===== config.mk =====
export PLATFORM = ihp-sg13g2
export DESIGN_NAME = byte_negate_serial
export DESIGN_NICKNAME = d
export VERILOG_FILES = /design/src/rtl/byte_negate_serial.sv
export SDC_FILE = /design/constraint.sdc
export NUM_CORES = 1
export LEC_CHECK = 0
export ABC_AREA = 1
export BUFFER_PORTS_ARGS = -buffer_cell sg13g2_buf_2
export CORE_MARGIN = 20
export CORE_UTILIZATION = 49
export CTS_CLUSTER_DIAMETER = 200
export DETAILED_ROUTE_END_ITERATION = 10
export MAX_ROUTING_LAYER = Metal4
export PLACE_DENSITY = 0.76
export SLEW_MARGIN = 0
export SYNTH_ARGS = -nofsm -noshare
export SYNTH_HDL_FRONTEND = slang
export SYNTH_SLANG_ARGS = --single-unit

===== constraint.sdc =====
create_clock -name clk -period 0.9 [get_ports clk]
set_clock_uncertainty 0.15 [all_clocks]
set_input_delay 0.045 -clock clk [delete_from_list [all_inputs] [get_ports clk]]
set_output_delay 0.045 -clock clk [all_outputs]
set_load 0.005 [all_outputs]

===== src/rtl/byte_negate_serial.sv =====
// byte_negate_serial: bit-serial two's-complement negate / absolute value.
// One operand is processed LSB-first over WIDTH cycles using the
// "copy through the first 1, invert everything above it" rule.
module byte_negate_serial #(
  parameter int WIDTH = 8
) (
  input  logic             clk,
  input  logic             rst,
  input  logic [WIDTH-1:0] in_data,
  input  logic             in_valid,
  input  logic             abs_mode,
  output logic             in_ready,
  output logic [WIDTH-1:0] out_data,
  output logic             out_ovf,
  output logic             out_valid,
  input  logic             out_ready
);

  localparam int CW = (WIDTH > 1) ? $clog2(WIDTH) : 1;

  typedef enum logic [1:0] {IDLE, SHIFT, DONE} state_t;

  state_t           state, state_nx;
  logic [WIDTH-1:0] shreg;
  logic [CW-1:0]    cnt;
  logic             neg_en;    // operand is to be negated
  logic             seen_one;  // a 1 has already passed through
  logic             low_zero;  // every bit below the MSB was 0 so far
  logic             accept;
  logic             b, r, last;

  assign b    = shreg[0];
  assign r    = (neg_en & seen_one) ? ~b : b;
  assign last = (cnt == CW'(WIDTH-1));

  // State register
  always_ff @(posedge clk) begin
    if (rst) state <= IDLE;
    else     state <= state_nx;
  end

  // Next-state and handshake outputs
  always_comb begin
    state_nx  = state;
    in_ready  = 1'b0;
    out_valid = 1'b0;
    accept    = 1'b0;
    case (state)
      IDLE: begin
        in_ready = !rst;
        accept   = in_valid & !rst;
        if (accept) state_nx = SHIFT;
      end
      SHIFT: begin
        if (last) state_nx = DONE;
      end
      DONE: begin
        out_valid = 1'b1;
        if (out_ready) state_nx = IDLE;
      end
      default: state_nx = IDLE;
    endcase
  end

  // Serial datapath; results are latched only on the SHIFT->DONE step so
  // out_data/out_ovf stay frozen for the whole DONE stall.
  always_ff @(posedge clk) begin
    if (rst) begin
      shreg    <= '0;
      cnt      <= '0;
      neg_en   <= 1'b0;
      seen_one <= 1'b0;
      low_zero <= 1'b0;
      out_data <= '0;
      out_ovf  <= 1'b0;
    end else if (accept) begin
      shreg    <= in_data;
      neg_en   <= !abs_mode | in_data[WIDTH-1];
      seen_one <= 1'b0;
      low_zero <= 1'b1;
      cnt      <= '0;
    end else if (state == SHIFT) begin
      shreg    <= {r, shreg[WIDTH-1:1]};
      seen_one <= seen_one | b;
      cnt      <= cnt + CW'(1);
      if (!last) low_zero <= low_zero & ~b;
      if (last) begin
        out_data <= {r, shreg[WIDTH-1:1]};
        // only the most negative value has no positive counterpart
        out_ovf  <= neg_en & low_zero & b;
      end
    end
  end

endmodule


==> flow_summary.json, run 1 <==
{
  "drc": 0,
  "ctsHtreeMaxLevel": 2,
  "synth.distinct_cells": 18,
  "dp_hpwl_microns": 3220,
  "worstPathRequired_ns": 0.82,
  "dp_slack_ns": -0.134,
  "cts_buffers": 5,
  "synth_comb_area_leader": "simple AND/OR/NAND/NOR gates",
  "power_density_nw_per_um2": 648,
  "synthTopCellsByArea": "dfrbpq_1 (57%), a21oi_1 (8.4%), nor2_1 (6.8%)",
  "yosys_warnings": 1,
  "syn2layout_area_growth_pct": 55.0,
  "yosysTopAreaCell": "dfrbpq_1",
  "yosysTopAreaCellShare_pct": 57.0,
  "antennaDiodeCount": 0,
  "wl_per_cell_microns": 21.7,
  "die_y_microns": 106,
  "drv_fanout": 0,
  "max_freq_mhz": 883,
  "clk_latency_ns": 0.21,
  "core_area_sq_um": 3980,
  "min_path_cells": 6,
  "die_x_microns": 106,
  "fillers": 151,
  "grt_max_degree": 9,
  "finalNetCount": 247,
  "synth_xor_area_share_pct": 0,
  "leakage_nw": 66.6,
  "critPathKind": "flip-flop to flip-flop",
  "synth_compound_area_share_pct": 13.1,
  "drtPass1Iterations": 4,
  "grt_pass1_vias": 1151,
  "synth_common_cells": "dfrbpq_1 (25), a21oi_1 (20), nor2_1 (20), inv_1 (16), nand2_1 (15)",
  "yosysMostFrequentCell": "dfrbpq_1",
  "grt_overflow_total": 0,
  "seq_area_frac_synth_pct": 57.0,
  "finalSetupViolations": 25,
  "fin_crit_ns": 1.13,
  "violations": "negative setup slack",
  "ys_ff_latch": 25,
  "n_tap_cell": 0,
  "portBuffers": 23,
  "layout-drive-gt1-share_pct": 40.0,
  "wl_metal4_microns": 201,
  "drv_cap": 0,
  "grt_use_total_pct": 8.10,
  "whs_ns": 0.0328,
  "num_vias": 1225,
  "dieArea_sq_um": 11300,
  "cts_root_buf": "buf_2",
  "synthFlopType": "dfrbpq_1",
  "arrival_ns": 1.06,
  "yosys.area_share.simple_pct": 23.0,
  "power_mw": 2.16,
  "grt_setup_unrepaired": "yes",
  "irDropWorstVdd_mv": 7.29,
  "outcome": "complete, but fails checks",
  "clk_pin_slew_ns": 0.08,
  "tightest_slew_ns": 0.239,
  "cts_tree": "built",
  "crit_path_start_kind": "flip-flop",
  "wl_metal3_microns": 1920,
  "syn-cell-area_sq_um": 2150,
  "clock-sinks": 25,
  "gp_congestion": 0.616,
  "cts.path.max_buffers": 2,
  "syn_avg_cell_area_sq_um": 15.6,
  "wirelength_microns": 5110,
  "grt_pass1_wl_microns": 6990,
  "hold_violations": 0,
  "setup_ws_ns": -0.232,
  "synth_cells": 138,
  "grt_antenna_before_repair": 0,
  "rows": 16,
  "io_pins": 24,
  "rr_worst_depth": 6,
  "endpoint_kind": "flip-flop",
  "slew_headroom_pct": 90.5,
  "initial_core_util_pct": 54.0,
  "wl_metal2_microns": 2990,
  "post-route-period-util_pct": 126,
  "crit_fanout": 5,
  "final_antenna_net_count": 0,
  "final_max_slew_viol_count": 0,
  "dr.first_iter.drc_count": 89,
  "synthMuxAreaShare_pct": 0,
  "hold_path.class": "input port to flip-flop",
  "viasPerCell": 5.21
}
-- area by class of cell --
class                      count  area [sq um]  share of cell area (%)
inverter                      17           105                    3.16
timing repair buffer          69           797                    23.9
sequential                    25          1230                    36.9
multi-input combinational     91           954                    28.7
tie                           25           181                    5.45
clock buffer                   5          45.4                    1.36
clock inverter                 3          16.3                   0.490
-- routing by layer --
| layer | vias up | part of all wire (%) | track usage (%) |
|---|---|---|---|
| Metal5 | - | 0 | - |
| Metal2 | 546 | 59 | 16.0 |
| Metal3 | 45 | 38 | 8.03 |
| Metal4 | 0 | 3.9 | 0.264 |
| Metal1 | 634 | - | - |
-- placed cells by master (no fill, tap or decap) --
master / netlist / final
nand2b_1: 1 / 1
a21oi_2: 0 / 11
o21ai_1: 11 / 11
dfrbpq_1: 25 / 22
inv_4: 0 / 2
nor2_1: 20 / 9
nor2b_1: 5 / 3
nor2_2: 2 / 13
nand2_1: 15 / 5
nand3_1: 10 / 10
dlygate4sd3_1: 0 / 11
buf_2: 1 / 38
dfrbpq_2: 0 / 3
tiehi: 1 / 25
inv_2: 1 / 1
nand2_2: 1 / 11
a21oi_1: 20 / 9
inv_1: 16 / 17
buf_1: 2 / 18
nor2b_2: 0 / 2
nor3_2: 1 / 6
buf_16: 0 / 1
buf_8: 1 / 6
-- worst paths after layout --
check / end / slack, ns / from
max: out_ovf / -0.23 / cnt[0]
min: shreg[1] / 0.03 / rst
max reg2reg: out_ovf / -0.23 / cnt[0]
min reg2reg: out_data[7] / 0.16 / out_data[7]
-- stage by stage --
stage / std cells / area, sq um / TNS (ns) / util (%)
final: 235 / 3330 / -3.11 / 83.7
after global routing: 235 / 3330 / -4.33 / 83.7
after CTS: 232 / 3060 / -1.53 / 77.0
after detailed placement: 205 / 2690 / -1.53 / 67.7
after global placement: 205 / 2690 / -0.892 / 67.7
after floorplan: 162 / 2340 / -0.164 / -
-- report_power, final --
part | total (mW) | internal [mW] | switching [mW]
combinational | 0.254 | 0.129 | 0.124
clock | 0.356 | 0.122 | 0.234
sequential | 1.55 | 1.53 | 0.0163
total | 2.16 | 1.78 | 0.374
-- worst max-delay path: stages, from the launching register on --
cell	delay, ns
dfrbpq_2	0.22
nand3_1	0.14
nor2_2	0.16
buf_1	0.12
buf_2	0.10
nor2_1	0.04
nor3_2	0.07
-- flip-flops by register name, indices dropped and copies added, names as in the netlist --
name and flops:
cnt 3, low_zero 1, neg_en 1, out_data 8, out_ovf 1, seen_one 1
shreg 8, state 2
-- cell families (layout without fill, tap and decap cells) --
kind of cell           count (synthesis)  in the layout
AND/OR/NAND/NOR                       60             60
AO/OA/AOI/OAI                         31             31
buffers and inverters                 21             94
flip-flops                            25             25
other                                  1             25
-- timing repair --
action,4_1_cts,5_1_grt
hold buffers,11,0
hold endpoints to repair,13,0
pin swaps,9,14
setup buffers,9,6
setup endpoints to repair,22,27
gates resized for setup,16,47
Note: power is estimated with default switching activity, not from simulation.
==> run 2, diff against run 1 <==
--- a/config.mk
+++ b/config.mk
@@ -5,9 +5,8 @@
 export SDC_FILE = /design/constraint.sdc
 export NUM_CORES = 1
 export LEC_CHECK = 0
-export ABC_AREA = 1
 export BUFFER_PORTS_ARGS = -buffer_cell sg13g2_buf_2
-export CORE_MARGIN = 20
+export CORE_MARGIN = 22
 export CORE_UTILIZATION = 49
 export CTS_CLUSTER_DIAMETER = 200
 export DETAILED_ROUTE_END_ITERATION = 10
==> run 2 against run 1 <==
The flow finishes with violations (negative hold slack, negative setup slack). Flip-flop and latch count unchanged. Clock-buffer cell count stayed put. Synthesized cell count shrank 7.2%. Fmax is 7.9% higher. Power down 1.7%. Worst setup slack better by 0.083 ns. Critical path type unchanged. Global-route usage down 0.40 points. Clock power grew 3%. Via count shrank 4.0%. Die area grew 8.2%. Sequential share of layout area up 1.5 points.
==> flow_summary.json, run 2 <==
{
  "outcome": "complete, but fails checks",
  "violations": "negative hold slack, negative setup slack",
  "path_delay_family": "simple AND/OR/NAND/NOR gates",
  "seq_area_sq_um": 1230,
  "finalSetupViolations": 26,
  "portBuffers": 23,
  "dpl-instance-area_sq_um": 2700,
  "finalNetCount": 231,
  "antennaDiodeCount": 0,
  "leakage_nw": 91.8,
  "most-common-layout-cells": "buf_2 (36), tiehi (25), nand2_2 (20), dfrbpq_1 (20), buf_1 (18)",
  "fin_crit_ns": 1.05,
  "finish.utilization_pct": 75.4,
  "synth_cells": 128,
  "ctsHtreeMaxLevel": 2,
  "holdBufCountCts": 12,
  "crit_fanout": 3,
  "yosys_warnings": 1,
  "seq_area_frac_synth_pct": 56.6,
  "synthTopCellsByArea": "dfrbpq_1 (57%), nand2_1 (9.1%), a21oi_1 (7.5%)",
  "crit_path_start": "cnt[1]",
  "grt_pass1_vias": 1184,
  "wl_per_cell_microns": 22.6,
  "syn_avg_cell_area_sq_um": 16.9,
  "cp_common_cell": "nand3_1",
  "dr.first_iter.drc_count": 117,
  "crit_path_start_kind": "flip-flop",
  "core_area_sq_um": 4260,
  "irDropWorstVdd_mv": 4.30,
  "die_x_microns": 110,
  "power_density_nw_per_um2": 660,
  "setup_ws_ns": -0.149,
  "viasPerCell": 5.37,
  "num_vias": 1176,
  "syn-cell-area_sq_um": 2160,
  "die_y_microns": 110,
  "multi_input_area_sq_um": 1010,
  "slew_headroom_pct": 89.8,
  "power_mw": 2.12,
  "synthFlopType": "dfrbpq_1",
  "dieArea_sq_um": 12200,
  "rows": 17,
  "cpPeakStageDelay_ns": 0.21,
  "grt_antenna_before_repair": 0,
  "final_max_slew_viol_count": 0,
  "finalSetupTns_ns": -2.71,
  "cts_buffers": 5,
  "drc": 0,
  "cts_tree": "built",
  "cp_num_buf_inv": 2,
  "critPathKind": "flip-flop to flip-flop",
  "crit_chain": "nand3_1, buf_1, or2_2, buf_4, nand3_1, o21ai_1",
  "reg_top3": "out_data: 8 flops, shreg: 8 flops, cnt: 3 flops",
  "tightest_slew_ns": 0.255,
  "grt_overflow_total": 0,
  "synth.distinct_cells": 25,
  "drv_fanout": 0,
  "wirelength_microns": 4950,
  "final_common_cell": "buf_2",
  "clock-sinks": 25,
  "clk_latency_ns": 0.21,
  "clk_pin_slew_ns": 0.08,
  "grt_use_total_pct": 7.70,
  "initial_core_util_pct": 50.9,
  "final_antenna_net_count": 0,
  "min_from": "in_valid",
  "fillers": 163,
  "whs_ns": -0.0191,
  "drv_cap": 0,
  "synth_common_cells": "nand2_1 (27), dfrbpq_1 (25), a21oi_1 (18), a22oi_1 (9)",
  "drtPass1Iterations": 4,
  "syn2layout_area_growth_pct": 48.4,
  "cts.path.max_buffers": 2,
  "ys_ff_latch": 25,
  "max_freq_mhz": 953,
  "yosysTopAreaCell": "dfrbpq_1",
  "post-route-period-util_pct": 117,
  "grt_setup_unrepaired": "yes",
  "arrival_ns": 1.00,
  "hold_violations": 1,
  "hold_path.class": "input port to flip-flop",
  "yosysTopAreaCellShare_pct": 56.6,
  "cts_root_buf": "buf_2",
  "grt_pass1_wl_microns": 7350,
  "cp_slowest_cell": "dfrbpq_2",
  "layout-drive-gt1-share_pct": 42.0,
  "yosysMostFrequentCell": "nand2_1",
  "gp_congestion": 0.616,
  "grt_max_degree": 9,
  "worstPathRequired_ns": 0.85,
  "n_tap_cell": 0,
  "design_area_sq_um": 3210,
  "r2r-start": "cnt[1]",
  "dp_hpwl_microns": 3450,
  "endpoint_kind": "flip-flop",
  "io_pins": 24
}
run 2: logic make-up (layout without fill, tap and decap cells):
kind of cell              after synthesis  after routing  share of synthesized area, %
and+or+nand+nor                        57             57                          21.8
AOI/OAI and AO/OA                      33             33                          14.8
DFF                                    25             25                          56.6
buffers and inverters                  10             77                          4.95
other                                   1             25                         0.335
xor gates and xnor gates                1              1                         0.671
muxes                                   1              1                         0.838
run 2: where the power goes:
group	internal [mW]	switching, mW	total, mW
Clock	0.122	0.242	0.365
Combinational	0.101	0.105	0.206
Sequential	1.53	0.0191	1.55
run 2: what timing repair did:
| item | in CTS | in global routing |
|---|---|---|
| setup buffers | 2 | 5 |
| setup endpoints to repair | 25 | 26 |
| hold endpoints to repair | 15 | 2 |
| gates resized for setup | 19 | 24 |
| pin swaps | 29 | 14 |
run 2: final cells by class:
class / instances / area share, %
Clock inverter: 3 / 0.508
Clock buffer: 5 / 1.41
Sequential cell: 25 / 38.4
Inverter: 3 / 0.508
Multi-Input combinational cell: 92 / 31.5
Timing Repair Buffer: 66 / 22.0
Tie cell: 25 / 5.65
run 2: tightest hold or removal path, stage by stage:
cell and delay, ns:
buf_2 0.07, a21oi_2 0.08, nand2_1 0.04, a21oi_1 0.06
run 2: path summary, 6_finish.rpt:
kind | endpoint | slack (ns) | cells past startpoint
setup / recovery | out_data[7] | -0.15 | 6
hold / removal | shreg[0] | -0.02 | 4
setup reg to reg | out_data[7] | -0.15 | 6
hold reg to reg | out_data[1] | 0.15 | 2
run 2: metrics by stage:
| stage | setup slack, ns | cells |
|---|---|---|
| 5_1_grt | -0.207 | 219 |
| 6_report | -0.149 | 219 |
| 3_5_place_dp | -0.107 | 193 |
| 4_1_cts | -0.0979 | 214 |
| 2_1_floorplan | -0.0890 | 152 |
| 3_3_place_gp | -0.0770 | 193 |
run 2: metal layers:
layer   track usage (%)  share of wire, %  vias to the layer above  wire length [microns]
Metal1                -                 -                      612                      -
Metal2             15.0                56                      511                   2790
Metal3             7.76                37                       53                   1850
Metal4            0.357               6.0                        0                    299
Metal5                -                 0                        -                      0
==> run 3, diff against run 2 <==
--- a/config.mk
+++ b/config.mk
@@ -7,11 +7,12 @@
 export LEC_CHECK = 0
 export BUFFER_PORTS_ARGS = -buffer_cell sg13g2_buf_2
 export CORE_MARGIN = 22
-export CORE_UTILIZATION = 49
+export CORE_UTILIZATION = 54
 export CTS_CLUSTER_DIAMETER = 200
 export DETAILED_ROUTE_END_ITERATION = 10
 export MAX_ROUTING_LAYER = Metal4
-export PLACE_DENSITY = 0.76
+export PLACE_DENSITY = 0.8
+export RECOVER_POWER = 25
 export SLEW_MARGIN = 0
 export SYNTH_ARGS = -nofsm -noshare
 export SYNTH_HDL_FRONTEND = slang
==> constraint.sdc (replaced) <==
create_clock -name clk -period 1.1 [get_ports clk]
set_clock_uncertainty 0.15 [all_clocks]
set_input_delay 0.055 -clock clk [delete_from_list [all_inputs] [get_ports clk]]
set_output_delay 0.055 -clock clk [all_outputs]
set_load 0.005 [all_outputs]
==> run 3 against run 2 <==
The flow now finishes without violations. Core utilization rose by 0.55 points. Via count fell by 3.3%. First-iteration DRC count fell by 15%. Flip-flop and latch count did not move. Routed wire length fell by 12%. Combinational power fell by 34%. Critical path type is now input port to flip-flop. Highest routed layer unchanged.
==> flow_summary.json, run 3 (same netlist as run 2, synthesis figures left out) <==
{
  "wirelength_microns": 4370,
  "finalNetCount": 219,
  "setup_ws_ns": 0.00973,
  "crit_path_start_kind": "input port",
  "dr.first_iter.drc_count": 99,
  "grt_pass1_wl_microns": 6780,
  "core_area_sq_um": 3800,
  "r2r-start": "cnt[1]",
  "clock_power_share_pct": 17.1,
  "p_sw_share_pct": 16.1,
  "wl_metal3_microns": 1710,
  "reg_top3": "out_data: 8 flops, shreg: 8 flops, cnt: 3 flops",
  "syn2layout_area_growth_pct": 33.5,
  "cp_num_buf_inv": 2,
  "finalSetupViolations": 0,
  "min_path_cells": 2,
  "drv_cap": 0,
  "n_tap_cell": 0,
  "cts_buffers": 5,
  "grt_pass1_vias": 1106,
  "layout-drive-gt1-share_pct": 17.4,
  "io_pins": 24,
  "leakage_nw": 70.2,
  "tightest_slew_ns": 0.168,
  "critPathKind": "input port to flip-flop",
  "final_antenna_net_count": 0,
  "dpl-instance-area_sq_um": 2580,
  "num_vias": 1137,
  "max_freq_mhz": 917,
  "final_cells": 207,
  "most-common-layout-cells": "nand2_1 (27), tiehi (25), buf_2 (23)",
  "ff2ff_setup_slack_ns": 0.04,
  "path_delay_family": "buffers and inverters",
  "dieArea_sq_um": 11500,
  "reg2reg_to": "out_data[4]",
  "power_density_nw_per_um2": 585,
  "final_common_cell": "nand2_1",
  "clock-sinks": 25,
  "cts_tree": "built",
  "wl_metal4_microns": 222,
  "drc": 0,
  "cts.path.max_buffers": 2,
  "portBuffers": 23,
  "grt_overflow_total": 0,
  "min_from": "out_data[0]",
  "hold_path.class": "flip-flop to flip-flop",
  "wl_metal2_microns": 2430,
  "min_to": "out_data[0]",
  "cts_root_buf": "buf_2",
  "grt_antenna_before_repair": 0,
  "dp.cells": 181,
  "p_int_mw": 1.42,
  "irDropWorstVdd_mv": 2.16,
  "grt_max_degree": 9,
  "comb_power_share_pct": 8.0,
  "worstPathRequired_ns": 1.02,
  "cp_slowest_cell": "dlygate4sd3_1",
  "crit_fanout": 8,
  "wl_per_cell_microns": 21.1,
  "drtPass1Iterations": 4,
  "antennaDiodeCount": 0,
  "top_layer": "Metal4",
  "viasPerCell": 5.49,
  "drv_fanout": 0,
  "clk_latency_ns": 0.20,
  "final_max_slew_viol_count": 0,
  "initial_core_util_pct": 56.9,
  "gp_congestion": 0.634,
  "die_y_microns": 107,
  "post-route-period-util_pct": 99.1,
  "outcome": "completed",
  "cpPeakStageDelay_ns": 0.36,
  "fin_crit_ns": 1.09,
  "slew_headroom_pct": 93.3,
  "grt_use_total_pct": 7.76,
  "dp_slack_ns": 0.0183,
  "seq_power_share_pct": 74.9,
  "arrival_ns": 1.01,
  "rr_worst_depth": 6,
  "rows": 16,
  "p_switching_mw": 0.272,
  "dp_hpwl_microns": 3120,
  "ctsHtreeMaxLevel": 2,
  "endpoint_kind": "flip-flop",
  "die_x_microns": 107,
  "crit_chain": "dlygate4sd3_1, buf_2, nor3_2, and2_1, a22oi_1, a21oi_1",
  "clk_pin_slew_ns": 0.07,
  "design_area_sq_um": 2890,
  "hold_violations": 0
}
run 3: changes by cell type in the layout (fill, tap and decap cells not counted), moves of 13 or more:
cell,before,now
nand2_1,7,27
nand2_2,20,0
a21oi_1,4,18
a21oi_2,15,1
buf_2,36,23
run 3: stage by stage:
| step | TNS (ns) | util (%) | power [mW] | hold WS [ns] |
|---|---|---|---|---|
| after floorplan | 0 | - | 1.35 | -0.0336 |
| after global placement | 0 | 67.7 | 1.39 | 0.116 |
| after detailed placement | 0 | 67.7 | 1.39 | 0.112 |
| after CTS | 0 | 75.3 | 1.68 | 0.160 |
| after global routing | -0.00550 | 76.0 | 1.74 | 0.181 |
| final | 0 | 76.0 | 1.69 | 0.158 |
run 3: layer usage:
metal   track usage, %  vias to the layer above
Metal1               -                      587
Metal4               0                        0
Metal3            7.80                       56
Metal5               -                        -
Metal2            15.5                      494
run 3: worst max path at each step:
stage,start,endpoint,slack [ns],depth (start not counted)
finish,rst,shreg[3],0.01,6
global route,cnt[1],out_data[2],-0.005,6
CTS,cnt[1],out_data[2],0.006,5
detailed placement,cnt[1],out_data[4],0.02,5
global placement,cnt[1],out_data[2],0.05,5
floorplan,cnt[0],out_ovf,0.08,4
run 3: area by class of cell:
class	count	area [sq um]
Sequential cell	25	1230
Fill cell	182	913
Multi-Input combinational cell	92	835
Timing Repair Buffer	54	564
Tie cell	25	181
Clock buffer	5	45.4
Clock inverter	3	16.3
Inverter	3	16.3
run 3: tightest hold or removal path, cell delays in order (launching register included):
cell,delay (ns)
dfrbpq_1,0.19
nand2_1,0.03
a21oi_1,0.05
run 3: power by group through the flow:
stage	sequential, mW	clock [mW]	combinational [mW]
finish	1.27	0.289	0.135
CTS	1.26	0.293	0.128
global placement	1.29	0	0.0968
global route	1.27	0.326	0.147
floorplan	1.29	0	0.0635
detailed placement	1.29	0	0.0998
run 3: what timing repair did:
action,CTS,global route
pin swaps,2,3
hold buffers,12,0
resized for setup,0,7
setup buffers,4,2
endpoints found under the hold margin,14,0
endpoints found under the setup margin,4,15
